<file path="config.mk">
export PLATFORM = asap7
export DESIGN_NAME = contador_lector_flat
export DESIGN_NICKNAME = d
export VERILOG_FILES = /design/src/rtl/contador_lector_if.sv /design/src/rtl/contador_lector.sv /design/src/flat_wrapper.sv
export SDC_FILE = /design/constraint.sdc
export NUM_CORES = 1
export LEC_CHECK = 0
export BUFFER_PORTS_ARGS = -buffer_cell BUFx2_ASAP7_75t_R
export CORE_AREA = 1 1 7.2 7.4
export CORNER = TC
export DETAILED_ROUTE_END_ITERATION = 16
export DIE_AREA = 0 0 8.2 8.4
export HOLD_SLACK_MARGIN = 12.0
export PLACE_DENSITY = 0.82
export SLEW_MARGIN = 10
export SYNTH_ARGS = -nofsm -noshare
export SYNTH_HDL_FRONTEND = slang
export SYNTH_SLANG_ARGS = --single-unit
</file>
<file path="constraint.sdc">
# times in ps, capacitances in fF
create_clock -name clk -period 760 [get_ports clk]
set_input_delay 152 -clock clk [delete_from_list [all_inputs] [get_ports clk]]
set_output_delay 152 -clock clk [all_outputs]
set_load 0.5 [all_outputs]
</file>
<file path="src/rtl/contador_lector_if.sv">
// Read-protocol bus between the sweep initiator and the counters block.
// The master issues request/select; the slave answers with valid/contador.
interface contador_lector_if #(
    parameter int CNT_W = 3
);
    logic             request;
    logic [1:0]       select;
    logic [CNT_W-1:0] contador;
    logic             valid;

    modport master (
        output request,
        output select,
        input  contador,
        input  valid
    );

    modport slave (
        input  request,
        input  select,
        output contador,
        output valid
    );
endinterface

</file>
<file path="src/rtl/contador_lector.sv">
// Sweeps the four FIFO pop counters, captures each count, sums them
// and flags a timeout when the counters block fails to answer.
module contador_lector #(
    parameter int CNT_W    = 3,
    parameter int TIMEOUT  = 7,
    parameter int NUM_FIFO = 4
) (
    input  logic                  clk,
    input  logic                  reset_L,
    input  logic                  start,
    input  logic                  idle_in,
    contador_lector_if.master     bus,
    output logic [CNT_W-1:0]      cnt0,
    output logic [CNT_W-1:0]      cnt1,
    output logic [CNT_W-1:0]      cnt2,
    output logic [CNT_W-1:0]      cnt3,
    output logic [CNT_W+1:0]      total,
    output logic                  busy,
    output logic                  done,
    output logic                  timeout_err
);
    localparam int          TW     = CNT_W + 2;
    localparam logic [3:0]  TO_LIM = 4'(TIMEOUT);
    localparam logic [1:0]  LAST   = 2'(NUM_FIFO - 1);

    typedef enum logic [2:0] {
        S_IDLE,
        S_WAIT_IDLE,
        S_REQ,
        S_WAIT_VLD,
        S_NEXT,
        S_DONE
    } state_t;

    state_t           state_q, state_d;
    logic [1:0]       sel_q, sel_d;
    logic [3:0]       wait_q, wait_d;
    logic [CNT_W-1:0] cnt_q [NUM_FIFO];
    logic [CNT_W-1:0] cnt_d [NUM_FIFO];
    logic [TW-1:0]    total_q, total_d;
    logic             to_q, to_d;
    logic [3:0]       wait_inc;
    logic [TW-1:0]    sum;

    always_comb begin
        sum = '0;
        for (int i = 0; i < NUM_FIFO; i++) begin
            sum = sum + TW'(cnt_q[i]);
        end
    end

    always_comb begin
        state_d  = state_q;
        sel_d    = sel_q;
        wait_d   = wait_q;
        cnt_d    = cnt_q;
        total_d  = total_q;
        to_d     = to_q;
        wait_inc = wait_q + 4'd1;
        unique case (state_q)
            S_IDLE: begin
                if (start) begin
                    to_d    = 1'b0;
                    sel_d   = '0;
                    state_d = S_WAIT_IDLE;
                end
            end
            S_WAIT_IDLE: begin
                if (idle_in) state_d = S_REQ;
            end
            S_REQ: begin
                wait_d  = '0;
                state_d = S_WAIT_VLD;
            end
            S_WAIT_VLD: begin
                // A response on the last allowed cycle still wins.
                if (bus.valid) begin
                    cnt_d[sel_q] = bus.contador;
                    state_d      = S_NEXT;
                end else begin
                    wait_d = wait_inc;
                    if (wait_inc == TO_LIM) begin
                        to_d    = 1'b1;
                        state_d = S_DONE;
                    end
                end
            end
            S_NEXT: begin
                if (sel_q == LAST) begin
                    state_d = S_DONE;
                end else begin
                    sel_d   = sel_q + 2'd1;
                    state_d = idle_in ? S_REQ : S_WAIT_IDLE;
                end
            end
            S_DONE: begin
                total_d = sum;
                sel_d   = '0;
                state_d = S_IDLE;
            end
            default: state_d = S_IDLE;
        endcase
    end

    always_ff @(posedge clk) begin
        if (!reset_L) begin
            state_q <= S_IDLE;
            sel_q   <= '0;
            wait_q  <= '0;
            cnt_q   <= '{default: '0};
            total_q <= '0;
            to_q    <= 1'b0;
        end else begin
            state_q <= state_d;
            sel_q   <= sel_d;
            wait_q  <= wait_d;
            cnt_q   <= cnt_d;
            total_q <= total_d;
            to_q    <= to_d;
        end
    end

    assign bus.request = (state_q == S_REQ);
    assign bus.select  = sel_q;
    assign cnt0        = cnt_q[0];
    assign cnt1        = cnt_q[1];
    assign cnt2        = cnt_q[2];
    assign cnt3        = cnt_q[3];
    assign total       = total_q;
    assign busy        = (state_q != S_IDLE) && (state_q != S_DONE);
    assign done        = (state_q == S_DONE);
    assign timeout_err = to_q;
endmodule

</file>
<file path="src/flat_wrapper.sv">
// flat-port wrapper written by rule: the top's interface ports become plain ports
module contador_lector_flat 
#(
    parameter int CNT_W    = 3,
    parameter int TIMEOUT  = 7,
    parameter int NUM_FIFO = 4
)
  (clk, reset_L, start, idle_in, cnt0, cnt1, cnt2, cnt3, total, busy, done, timeout_err, bus_request, bus_select, bus_contador, bus_valid);
  contador_lector_if #(.CNT_W(CNT_W)) bus_i ();
  input  logic clk;
  input  logic reset_L;
  input  logic start;
  input  logic idle_in;
  output logic [CNT_W-1:0] cnt0;
  output logic [CNT_W-1:0] cnt1;
  output logic [CNT_W-1:0] cnt2;
  output logic [CNT_W-1:0] cnt3;
  output logic [CNT_W+1:0] total;
  output logic busy;
  output logic done;
  output logic timeout_err;
  output wire logic [$bits(bus_i.request)-1:0] bus_request;
  output wire logic [$bits(bus_i.select)-1:0] bus_select;
  input wire logic [$bits(bus_i.contador)-1:0] bus_contador;
  input wire logic [$bits(bus_i.valid)-1:0] bus_valid;
  assign bus_request = bus_i.request;
  assign bus_select = bus_i.select;
  assign bus_i.contador = bus_contador;
  assign bus_i.valid = bus_valid;
  contador_lector #(.CNT_W(CNT_W), .TIMEOUT(TIMEOUT), .NUM_FIFO(NUM_FIFO)) u_core (.clk(clk), .reset_L(reset_L), .start(start), .idle_in(idle_in), .bus(bus_i), .cnt0(cnt0), .cnt1(cnt1), .cnt2(cnt2), .cnt3(cnt3), .total(total), .busy(busy), .done(done), .timeout_err(timeout_err));
endmodule
</file>
---- After elaboration in Yosys (flattened, before gate mapping) ----
Index checks and enable logic that the tools add are counted.
storage, ports and cells
  register bits after elaboration ......... 27
  word-level logic and storage cells ...... 62
operators by class
  add/subtract/negate cells ............... 5
  magnitude comparators ................... 2
  eq/ne operators ......................... 14
  muxes and demuxes ....................... 19
  bitwise operators ....................... 1
  reduce and logical (&&, ||, !) cells .... 12
operator list
  kind                                                                           count
  3-bit two-way mux                                                              6
  3-bit case mux with 5 select lines                                             1
  12-bit bitwise mux                                                             1
  5-bit by 3-bit adder with 5-bit output                                         2
  2-bit != test (second input constant)                                          4
  4-bit case mux with 2 select lines                                             1
  3-bit demux with 2-bit select                                                  1
  3-bit by 2-bit equality test with 1-bit output (second input constant)         2
  3-bit equality test (second input constant)                                    2
  2-bit two-way mux                                                              3
  2-bit case mux with 3 select lines                                             1
  3-bit AND reduction                                                            2
  3-bit nonzero test                                                             2
  3-bit by 3-bit adder with 4-bit output                                         1
  4-bit by 1-bit adder with 4-bit output (second input constant)                 1
  4-bit by 3-bit equality test with 1-bit output (second input constant)         1
  4-bit two-way mux                                                              1
  2-bit AND reduction                                                            2
  4-bit AND reduction                                                            1
  2-bit nonzero test                                                             2
  3-bit by 1-bit equality test with 1-bit output (second input constant)         1
  3-bit >= comparator (second input constant)                                    1
  3-bit zero test                                                                1
  3-bit by 1-bit less-than comparator with 1-bit output (second input constant)  1
  other kinds (9)                                                                12

---- Depth between registers and ports, before layout ----
Gate-level depths: netlist (run 1).
  depth after elaboration ................. 6
  depth in mapped cells ................... 11
  gate-level depth less buffers ........... 11

---- Worst setup path after synthesis (run 1) ----
Ideal clock, no wire load.
  path kind ............................... register -> register
  start ................................... reg u_core.cnt_q (netlist bit u_core.cnt0[0])
  end ..................................... reg u_core.total_q[3], in the netlist u_core.total[3]
  library setup time ...................... 20.1 ps
  data arrival time ....................... 390.5 ps
  required time ........................... 739.9 ps
  setup slack ............................. 349.4 ps
  cell stages (with the launch flop) ...... 12
  buffers on the path ..................... 0
  clock period less this slack ............ 410.6 ps
  cell sequence ........................... DFFHQNx1 OR2x2 FAx1 INVx1 FAx1 INVx1 FAx1 FAx1 INVx1 FAx1 NAND2x1 OA211x2
on the way
  longest elaborated chain between the ends .. 3
RTL lines
  what                                                 RTL line                RTL
  from (decl)                                          contador_lector.sv:38   logic [CNT_W-1:0] cnt_q [NUM_FIFO];
  from (signal assigned)                               contador_lector.sv:117  cnt_q <= cnt_d;
  3-bit by 3-bit adder with 4-bit output               contador_lector.sv:48   sum = sum + TW'(cnt_q[i]);
  5-bit by 3-bit adder with 5-bit output (2 in a row)  contador_lector.sv:48
  to (signal assigned)                                 contador_lector.sv:118  total_q <= total_d;
  to (decl)                                            contador_lector.sv:40   logic [TW-1:0] total_q, total_d;
No other way between the ends.
A chain may end at the register's enable or synchronous reset.

---- Final worst setup path (run 1) ----
  start ................................... reg u_core.state_q[0]
  end ..................................... out done
on the way
  longest elaborated chain between the ends .. 1
RTL lines
  what                    RTL line                RTL
  from (decl)             contador_lector.sv:35   state_t state_q, state_d;
  from (signal assigned)  contador_lector.sv:114  state_q <= state_d;
  3-bit equality test     contador_lector.sv:131  assign done = (state_q == S_DONE);
  to (decl)               flat_wrapper.sv:20      output logic done;
No other way between the ends.

==> results of run 1 <==
## worst reg2reg max path: stages, from the launching register on
cell	delay (ps)
DFFHQNx1_ASAP7_75t_R	74
OR2x2_ASAP7_75t_R	34
FAx1_ASAP7_75t_R	20
INVx1_ASAP7_75t_R	18
FAx1_ASAP7_75t_R	54
INVx1_ASAP7_75t_R	19
FAx1_ASAP7_75t_R	62
FAx1_ASAP7_75t_R	34
INVx1_ASAP7_75t_R	20
FAx1_ASAP7_75t_R	49
NAND2x1_ASAP7_75t_R	20
OA211x2_ASAP7_75t_R	29
## stage by stage
stage / instance area (sq um) / cells / util / setup slack [ps]
after floorplan: 21.4 / 173 / - / 349
after detailed placement: 24.2 / 240 / 0.633 / 323
after CTS: 24.8 / 244 / 0.650 / 308
after global placement: 24.2 / 240 / 0.633 / 340
final: 24.8 / 244 / 0.650 / 306
after global routing: 24.8 / 244 / 0.650 / 294
## worst max-delay path by stage
stage | slack, ps | from | end | cells past startpoint
after global routing | 294 | u_core.state_q[0] | done | 3
final | 306 | u_core.state_q[0] | done | 3
after CTS | 308 | u_core.state_q[0] | done | 3
after global placement | 340 | u_core.cnt0[0] | u_core.total[3] | 11
after floorplan | 349 | u_core.cnt0[0] | u_core.total[3] | 11
after detailed placement | 323 | u_core.cnt0[0] | u_core.total[3] | 11
## flip-flops by register name, indices dropped and copies added, names as in the netlist
register	count
u_core.cnt3	3
u_core.cnt2	3
u_core.timeout_err	1
u_core.cnt1	3
u_core.wait_q	4
u_core.total	5
u_core.cnt0	3
u_core.bus.select	2
u_core.state_q	3
## placed cells by master, fill, tap and decap left out, drive strengths merged, types with 3 or more instances in the layout
master  netlist  layout
AND2          3       3
AND3          6       6
AO21          8       8
AOI21         3       3
BUF           9      34
DFFHQN       27      27
FA            7       7
INV          33      33
NAND2        16      16
NOR2          9       9
OA211        23      23
OR3           7       7
OR4           6       6
## metal layers
metal,vias to the layer above,global-route usage,part of all wire
M1,616,-,-
M2,828,0.156,0.35
M3,125,0.150,0.49
M4,18,0.0240,0.12
M5,0,0.0187,0.031
M6,0,0,0
M7,-,0,0
## report_power, final
group          switching (mW)  total (mW)  internal [mW]
clock network          0.0135      0.0306         0.0171
registers             0.00221      0.0452         0.0430
logic                 0.00627      0.0124        0.00607
total                  0.0220      0.0881         0.0661
## cells by family (layout without fill, tap and decap cells)
logic type      count (synthesis)  count (layout)  share of synthesized area
xor+xnor                        4               4                     0.0300
simple gates                   53              53                      0.225
fa+ha+maj                       7               7                     0.0668
buf+inv                        42              67                      0.103
flops                          27              27                      0.368
compound gates                 40              40                      0.208
## area by class of cell
| cell class | instances | area, sq um | share of cell area |
|---|---|---|---|
| clock buffer | 4 | 0.656 | 0.0264 |
| tap | 46 | 1.34 | 0.0540 |
| inverter | 33 | 1.46 | 0.0587 |
| timing repair buffer | 30 | 2.19 | 0.0880 |
| multi-input combinational | 104 | 11.3 | 0.456 |
| sequential | 27 | 7.87 | 0.317 |
==> run_results.csv, run 1 <==
group,metric,value,unit
power,max-vdd-ir-drop,1.49,mV
drt,route.m3.wl,191,um
critical_path,crit_path_max_fanout,15,
cts,clockRootBuffer,"BUFx2_ASAP7_75t_R",
synthesis,synth_area_leader_cell,"DFFHQNx1_ASAP7_75t_R",
cts,cts_buffer_depth,2,
critical_path,r2r_end,"u_core.total[3]",
sta,skew,3.52,ps
synthesis,asyncSetResetFlopFracSynth,0,
power,power.density_cell_area,3550,nW/um^2
sta,worst_slew_margin_rel,0.624,
cts,h-tree-depth,1,
placed_design,hpwl,304,um
critical_path,cpMaxStageDelayCell,"DFFHQNx1_ASAP7_75t_R",
global_route,globalRoute.totalOverflow,0,
synthesis,synth_area_per_cell,0.124,sq um
sta,min_period_over_period,0.597,
critical_path,r2r-start,"u_core.cnt0[0]",
die,height_of_the_die,8.40,um
cts,cts_resized,0,
critical_path,critical_setup_path_kind,"reg2out",
sta,max_clock_freq,2200,MHz
drt,dr.pass1.iters,4,
sta,final-hold-violation-count,0,
cts,clkSlewWorstSetupHoldPaths,46,ps
synthesis,synth_top_area_frac,0.368,
sta,layout_min_cycle_time,454,ps
hold_path,hp-class,"reg2reg",
sta,setup_total_negative_slack,0,ps
finish,design.final.nets,214,
global_route,grt_pass1_wl,645,um
critical_path,critPathTopFamily,"flip-flops",
global_route,grt_max_degree,23,
finish,fillers,213,
drt,route.detailed.vias_per_inst,6.50,
synthesis,ys_seq_area_frac,0.368,
drt,routed-via-count,1587,
synthesis,synthTopCellsByArea,"DFFHQNx1_ASAP7_75t_R (37%), OA211x2_ASAP7_75t_R (13%), FAx1_ASAP7_75t_R (6.7%)",
cts,cts_post_setup_buffers_inserted,0,
critical_path,crit_path_start_kind,"flip-flop",
critical_path,ff2ff_setup_slack,321,ps
die,top_level_ports,31,
power,total_power,0.0881,mW
cts,clock_latency,52,ps
synthesis,ys_types,25,
synthesis,post_synth_instance_area,21.4,sq um
hold_path,hold-path-endpoint,"u_core.wait_q[3]",
sta,hold-worst-slack,54.9,ps
die,die_width,8.20,um
synthesis,synth_seq_cells,27,
sta,report.final.setup_viol,0,
global_route,grt_pass1_vias,1493,
cts,clock_sinks,27,
synthesis,synthCells,173,
finish,layout-area-overhead-vs-synth,16.1,%
drt,detail_route.iter0.violations,38,
finish,count_of_inserted_antenna_diode_cells,0,
drt,m4_length,46,um
die,effective_utilization_at_floorplan,0.560,
placed_design,routabilityCongestion,0.520,
sta,worstMarginPinSlew,120,ps
critical_path,critPathBufInv,2,
drt,route.layer.m2.wl,136,um
power,leakagePower,23.2,nW
synthesis,yosys-top-cells-count,"INVx1_ASAP7_75t_R (32), DFFHQNx1_ASAP7_75t_R (27), OA211x2_ASAP7_75t_R (23), NAND2x1_ASAP7_75t_R (16), NOR2x1_ASAP7_75t_R (9)",
sta,rsz_0062_raised_after_global_routing,"false",
die,fp-row-count,23,
drt,wl_per_cell,1.59,um
hold_path,holdPathStages,1,
drt,route.detailed.drc,0,
critical_path,max_stage_delay,105,ps
critical_path,crit_arrival,302,ps
critical_path,worst-r2r-cell-count,11,
critical_path,crit_path_end_kind,"primary output",
hold_path,min_from,"u_core.wait_q[3]",
cts,cts_tree,"done",
drt,wl,387,um
placed_design,numPortBuffers,30,
cts,cts-hold-fix-buffers,0,
cts,cts_buffers,3,
synthesis,synthFlopType,"DFFHQNx1_ASAP7_75t_R",
die,fp.dieArea,68.9,sq um
sta,final_max_tran_viols,0,
run,drv.max_cap_violation_count,0,
critical_path,cp.required,608,ps
die,area_of_the_core,38.2,sq um
global_route,globalRouteTotalUtil,0.0718,
synthesis,yosys_warnings,1,
synthesis,yosysMostFrequentCell,"INVx1_ASAP7_75t_R",
synthesis,syn_nets,188,
finish,fraction_of_final_layout_cells_sized_beyond_drive_strength_1,0.343,
critical_path,chain_of_cells_forming_the_critical_path,"INVx1 > AND3x1 > BUFx2",
drt,postRouteAntennaNets,0,
run_status,status,"completed",
Note: power is estimated with default switching activity, not from simulation.
==> inputs of run 2 (changes only) <==
Settings changed: ABC_AREA from default to 1, CORE_AREA 1 1 7.2 7.4 to 1 1 7.9 8.1, DIE_AREA 0 0 8.2 8.4 to 0 0 8.9 9.1, PLACE_DENSITY 0.82 to 0.8.
Clock period 760 ps to 440 ps, I/O delays scaled along.
==> run 2 against run 1 <==
Against the previous run: critical path depth up 9; worst hold slack worse by 3.8 ps; clock skew up 1.7 ps; register-to-register slack worse by 300 ps; clock-buffer cell count unchanged; wire length up 8.0%; non-clock buffer count unchanged; cell area up 18%; critical path type is now reg2reg; critical endpoint is now u_core.total[3].
==> run_results.csv, run 2 <==
group,metric,value,unit
synthesis,synth_top_area_frac,0.302,
drt,postRouteAntennaNets,0,
drt,dr.pass1.iters,2,
cts,clkSlewWorstSetupHoldPaths,51,ps
critical_path,cp.required,484,ps
synthesis,synth_area_per_cell,0.125,sq um
sta,max_clock_freq,2380,MHz
finish,design.final.nets,246,
sta,report.final.setup_viol,0,
hold_path,holdPathStages,1,
drt,route.detailed.drc,0,
cts,clockRootBuffer,"BUFx2_ASAP7_75t_R",
finish,count_of_inserted_antenna_diode_cells,0,
drt,routed-via-count,1700,
drt,route.layer.m2.wl,151,um
critical_path,worst-r2r-cell-count,12,
synthesis,synthCells,208,
drt,route.m3.wl,205,um
cts,cts_buffers,3,
sta,worstMarginPinSlew,127,ps
sta,layout_min_cycle_time,421,ps
critical_path,critPathBufInv,4,
critical_path,crit_path_end_kind,"flip-flop",
cts,cts_buffer_depth,2,
synthesis,yosys-top-cells-count,"INVx1_ASAP7_75t_R (31), DFFHQNx1_ASAP7_75t_R (27), AOI21x1_ASAP7_75t_R (25), NOR2x1_ASAP7_75t_R (23), AO21x1_ASAP7_75t_R (17)",
synthesis,synth_seq_cells,27,
cts,cts_tree,"done",
critical_path,cp_common_cell,"FAx1_ASAP7_75t_R",
sta,final-hold-violation-count,0,
sta,worst_slew_margin_rel,0.604,
synthesis,syn_nets,223,
sta,skew,5.18,ps
cts,clock_sinks,27,
synthesis,post_synth_instance_area,26.1,sq um
critical_path,critical_setup_path_kind,"reg2reg",
critical_path,critPathTopFamily,"adder cells",
global_route,grt_max_degree,26,
die,fp-row-count,26,
global_route,grt_pass1_vias,1668,
placed_design,hpwl,344,um
sta,setup_total_negative_slack,0,ps
finish,stdcell_area,29.2,sq um
drt,route.detailed.vias_per_inst,6.03,
power,leakagePower,25.2,nW
synthesis,yosysMostFrequentCell,"INVx1_ASAP7_75t_R",
cts,cts_resized,0,
critical_path,crit_arrival,465,ps
placed_design,routabilityCongestion,0.505,
synthesis,ys_seq_area_frac,0.302,
synthesis,synthTopCellsByArea,"DFFHQNx1_ASAP7_75t_R (30%), AOI21x1_ASAP7_75t_R (11%), NAND3x1_ASAP7_75t_R (9.8%)",
cts,clock_latency,53,ps
die,die_width,8.90,um
finish,utilization,0.608,
die,area_of_the_core,48.1,sq um
die,height_of_the_die,9.10,um
run,drv.max_cap_violation_count,0,
synthesis,yosys_warnings,1,
cts,cts-hold-fix-buffers,0,
die,top_level_ports,31,
hold_path,hp-class,"reg2reg",
die,fp.dieArea,81.0,sq um
finish,fraction_of_final_layout_cells_sized_beyond_drive_strength_1,0.248,
cts,cts_post_setup_buffers_inserted,0,
critical_path,cp_num_cells,12,
drt,detail_route.iter0.violations,37,
synthesis,synth_area_leader_cell,"DFFHQNx1_ASAP7_75t_R",
synthesis,ys_types,24,
synthesis,synthFlopType,"DFFHQNx1_ASAP7_75t_R",
critical_path,crit_path_max_fanout,3,
sta,min_period_over_period,0.956,
drt,m4_length,43,um
critical_path,cpMaxStageDelayCell,"DFFHQNx1_ASAP7_75t_R",
finish,most_frequent_standard_cell_in_the_layout_excluding_fill_and_tap_cells,"BUFx2_ASAP7_75t_R",
finish,largest_reg_flops,5,
finish,layout-area-overhead-vs-synth,12.1,%
sta,final_max_tran_viols,0,
power,power.density_cell_area,6550,nW/um^2
global_route,grt_pass1_wl,722,um
global_route,globalRouteTotalUtil,0.0698,
critical_path,crit_path_start_kind,"flip-flop",
global_route,globalRoute.totalOverflow,0,
critical_path,max_stage_delay,69,ps
finish,mostFrequentLayoutCells,"BUFx2_ASAP7_75t_R (33), INVx1_ASAP7_75t_R (31), DFFHQNx1_ASAP7_75t_R (27)",
power,max-vdd-ir-drop,2.29,mV
sta,rsz_0062_raised_after_global_routing,"false",
sta,hold-worst-slack,51.1,ps
drt,wl_per_cell,1.48,um
critical_path,chain_of_cells_forming_the_critical_path,"INVx1 > NAND2x1 > FAx1 > INVx1 > FAx1 > INVx1 > FAx1 > FAx1 > INVx1 > FAx1 > AO21x1 > AOI21x1",
placed_design,numPortBuffers,30,
cts,h-tree-depth,1,
die,effective_utilization_at_floorplan,0.542,
run_status,status,"completed",
placed_design,placed_cell_area,28.6,sq um
synthesis,asyncSetResetFlopFracSynth,0,
drt,wl,418,um
## run 2: cell types whose count changed in the layout (fill, tap and decap cells not counted), sizes merged, moves of 7 or more
cell / delta
AO21: +9
OR3: -7
AOI21: +22
OA211: -23
NOR2: +15
NAND3: +17
## run 2: routing by layer
metal,track usage,vias to the layer above,share of wire
M4,0.0206,21,0.10
M3,0.144,92,0.49
M5,0.0221,0,0.043
M2,0.151,906,0.36
M1,-,681,-
M7,0,-,0
M6,0,0,0
## run 2: path summary, 6_finish.rpt
kind / end / slack [ps] / from
min reg2reg: u_core.total[4] / 51 / u_core.total[4]
max reg2reg: u_core.total[3] / 19 / u_core.cnt1[0]
min: u_core.total[4] / 51 / u_core.total[4]
max: u_core.total[3] / 19 / u_core.cnt1[0]
## run 2: power by group
| part | total [mW] | switching [mW] | internal [mW] |
|---|---|---|---|
| clock network | 0.0534 | 0.0238 | 0.0296 |
| registers | 0.0846 | 0.00699 | 0.0776 |
| logic | 0.0536 | 0.0349 | 0.0187 |
| total | 0.192 | 0.0657 | 0.126 |
## run 2: worst reg2reg max path, stage delays in order, from the launching register on
cell and delay (ps):
DFFHQNx1_ASAP7_75t_R 69, INVx1_ASAP7_75t_R 20, NAND2x1_ASAP7_75t_R 15, FAx1_ASAP7_75t_R 22, INVx1_ASAP7_75t_R 19, FAx1_ASAP7_75t_R 56, INVx1_ASAP7_75t_R 19, FAx1_ASAP7_75t_R 57
FAx1_ASAP7_75t_R 32, INVx1_ASAP7_75t_R 19, FAx1_ASAP7_75t_R 42, AO21x1_ASAP7_75t_R 28, AOI21x1_ASAP7_75t_R 13
## run 2: cells by family after synthesis
group | Yosys count | synth area share
AND/OR/NAND/NOR | 68 | 0.293
AO/OA/AOI/OAI | 55 | 0.224
buffers and inverters | 49 | 0.114
flip-flops | 27 | 0.302
adder cells (fa/ha/maj) | 7 | 0.0547
XOR/XNOR | 2 | 0.0123
## run 2: area by class of cell
| class | count | area [sq um] |
|---|---|---|
| clock buffers | 4 | 0.656 |
| fillers | 272 | 18.9 |
| inverters | 37 | 1.76 |
| multi-input cells | 132 | 15.3 |
| flip-flops and latches | 27 | 7.87 |
| well taps | 52 | 1.52 |
| repair buffers | 30 | 2.19 |
## run 2: through the flow
stage / worst slack (ps) / power (mW) / std cells
after floorplan: 46.5 / 0.137 / 208
after global placement: 36.6 / 0.141 / 278
after detailed placement: 18.8 / 0.142 / 278
after CTS: 16.0 / 0.193 / 282
after global routing: 2.10 / 0.197 / 282
final: 19.3 / 0.192 / 282
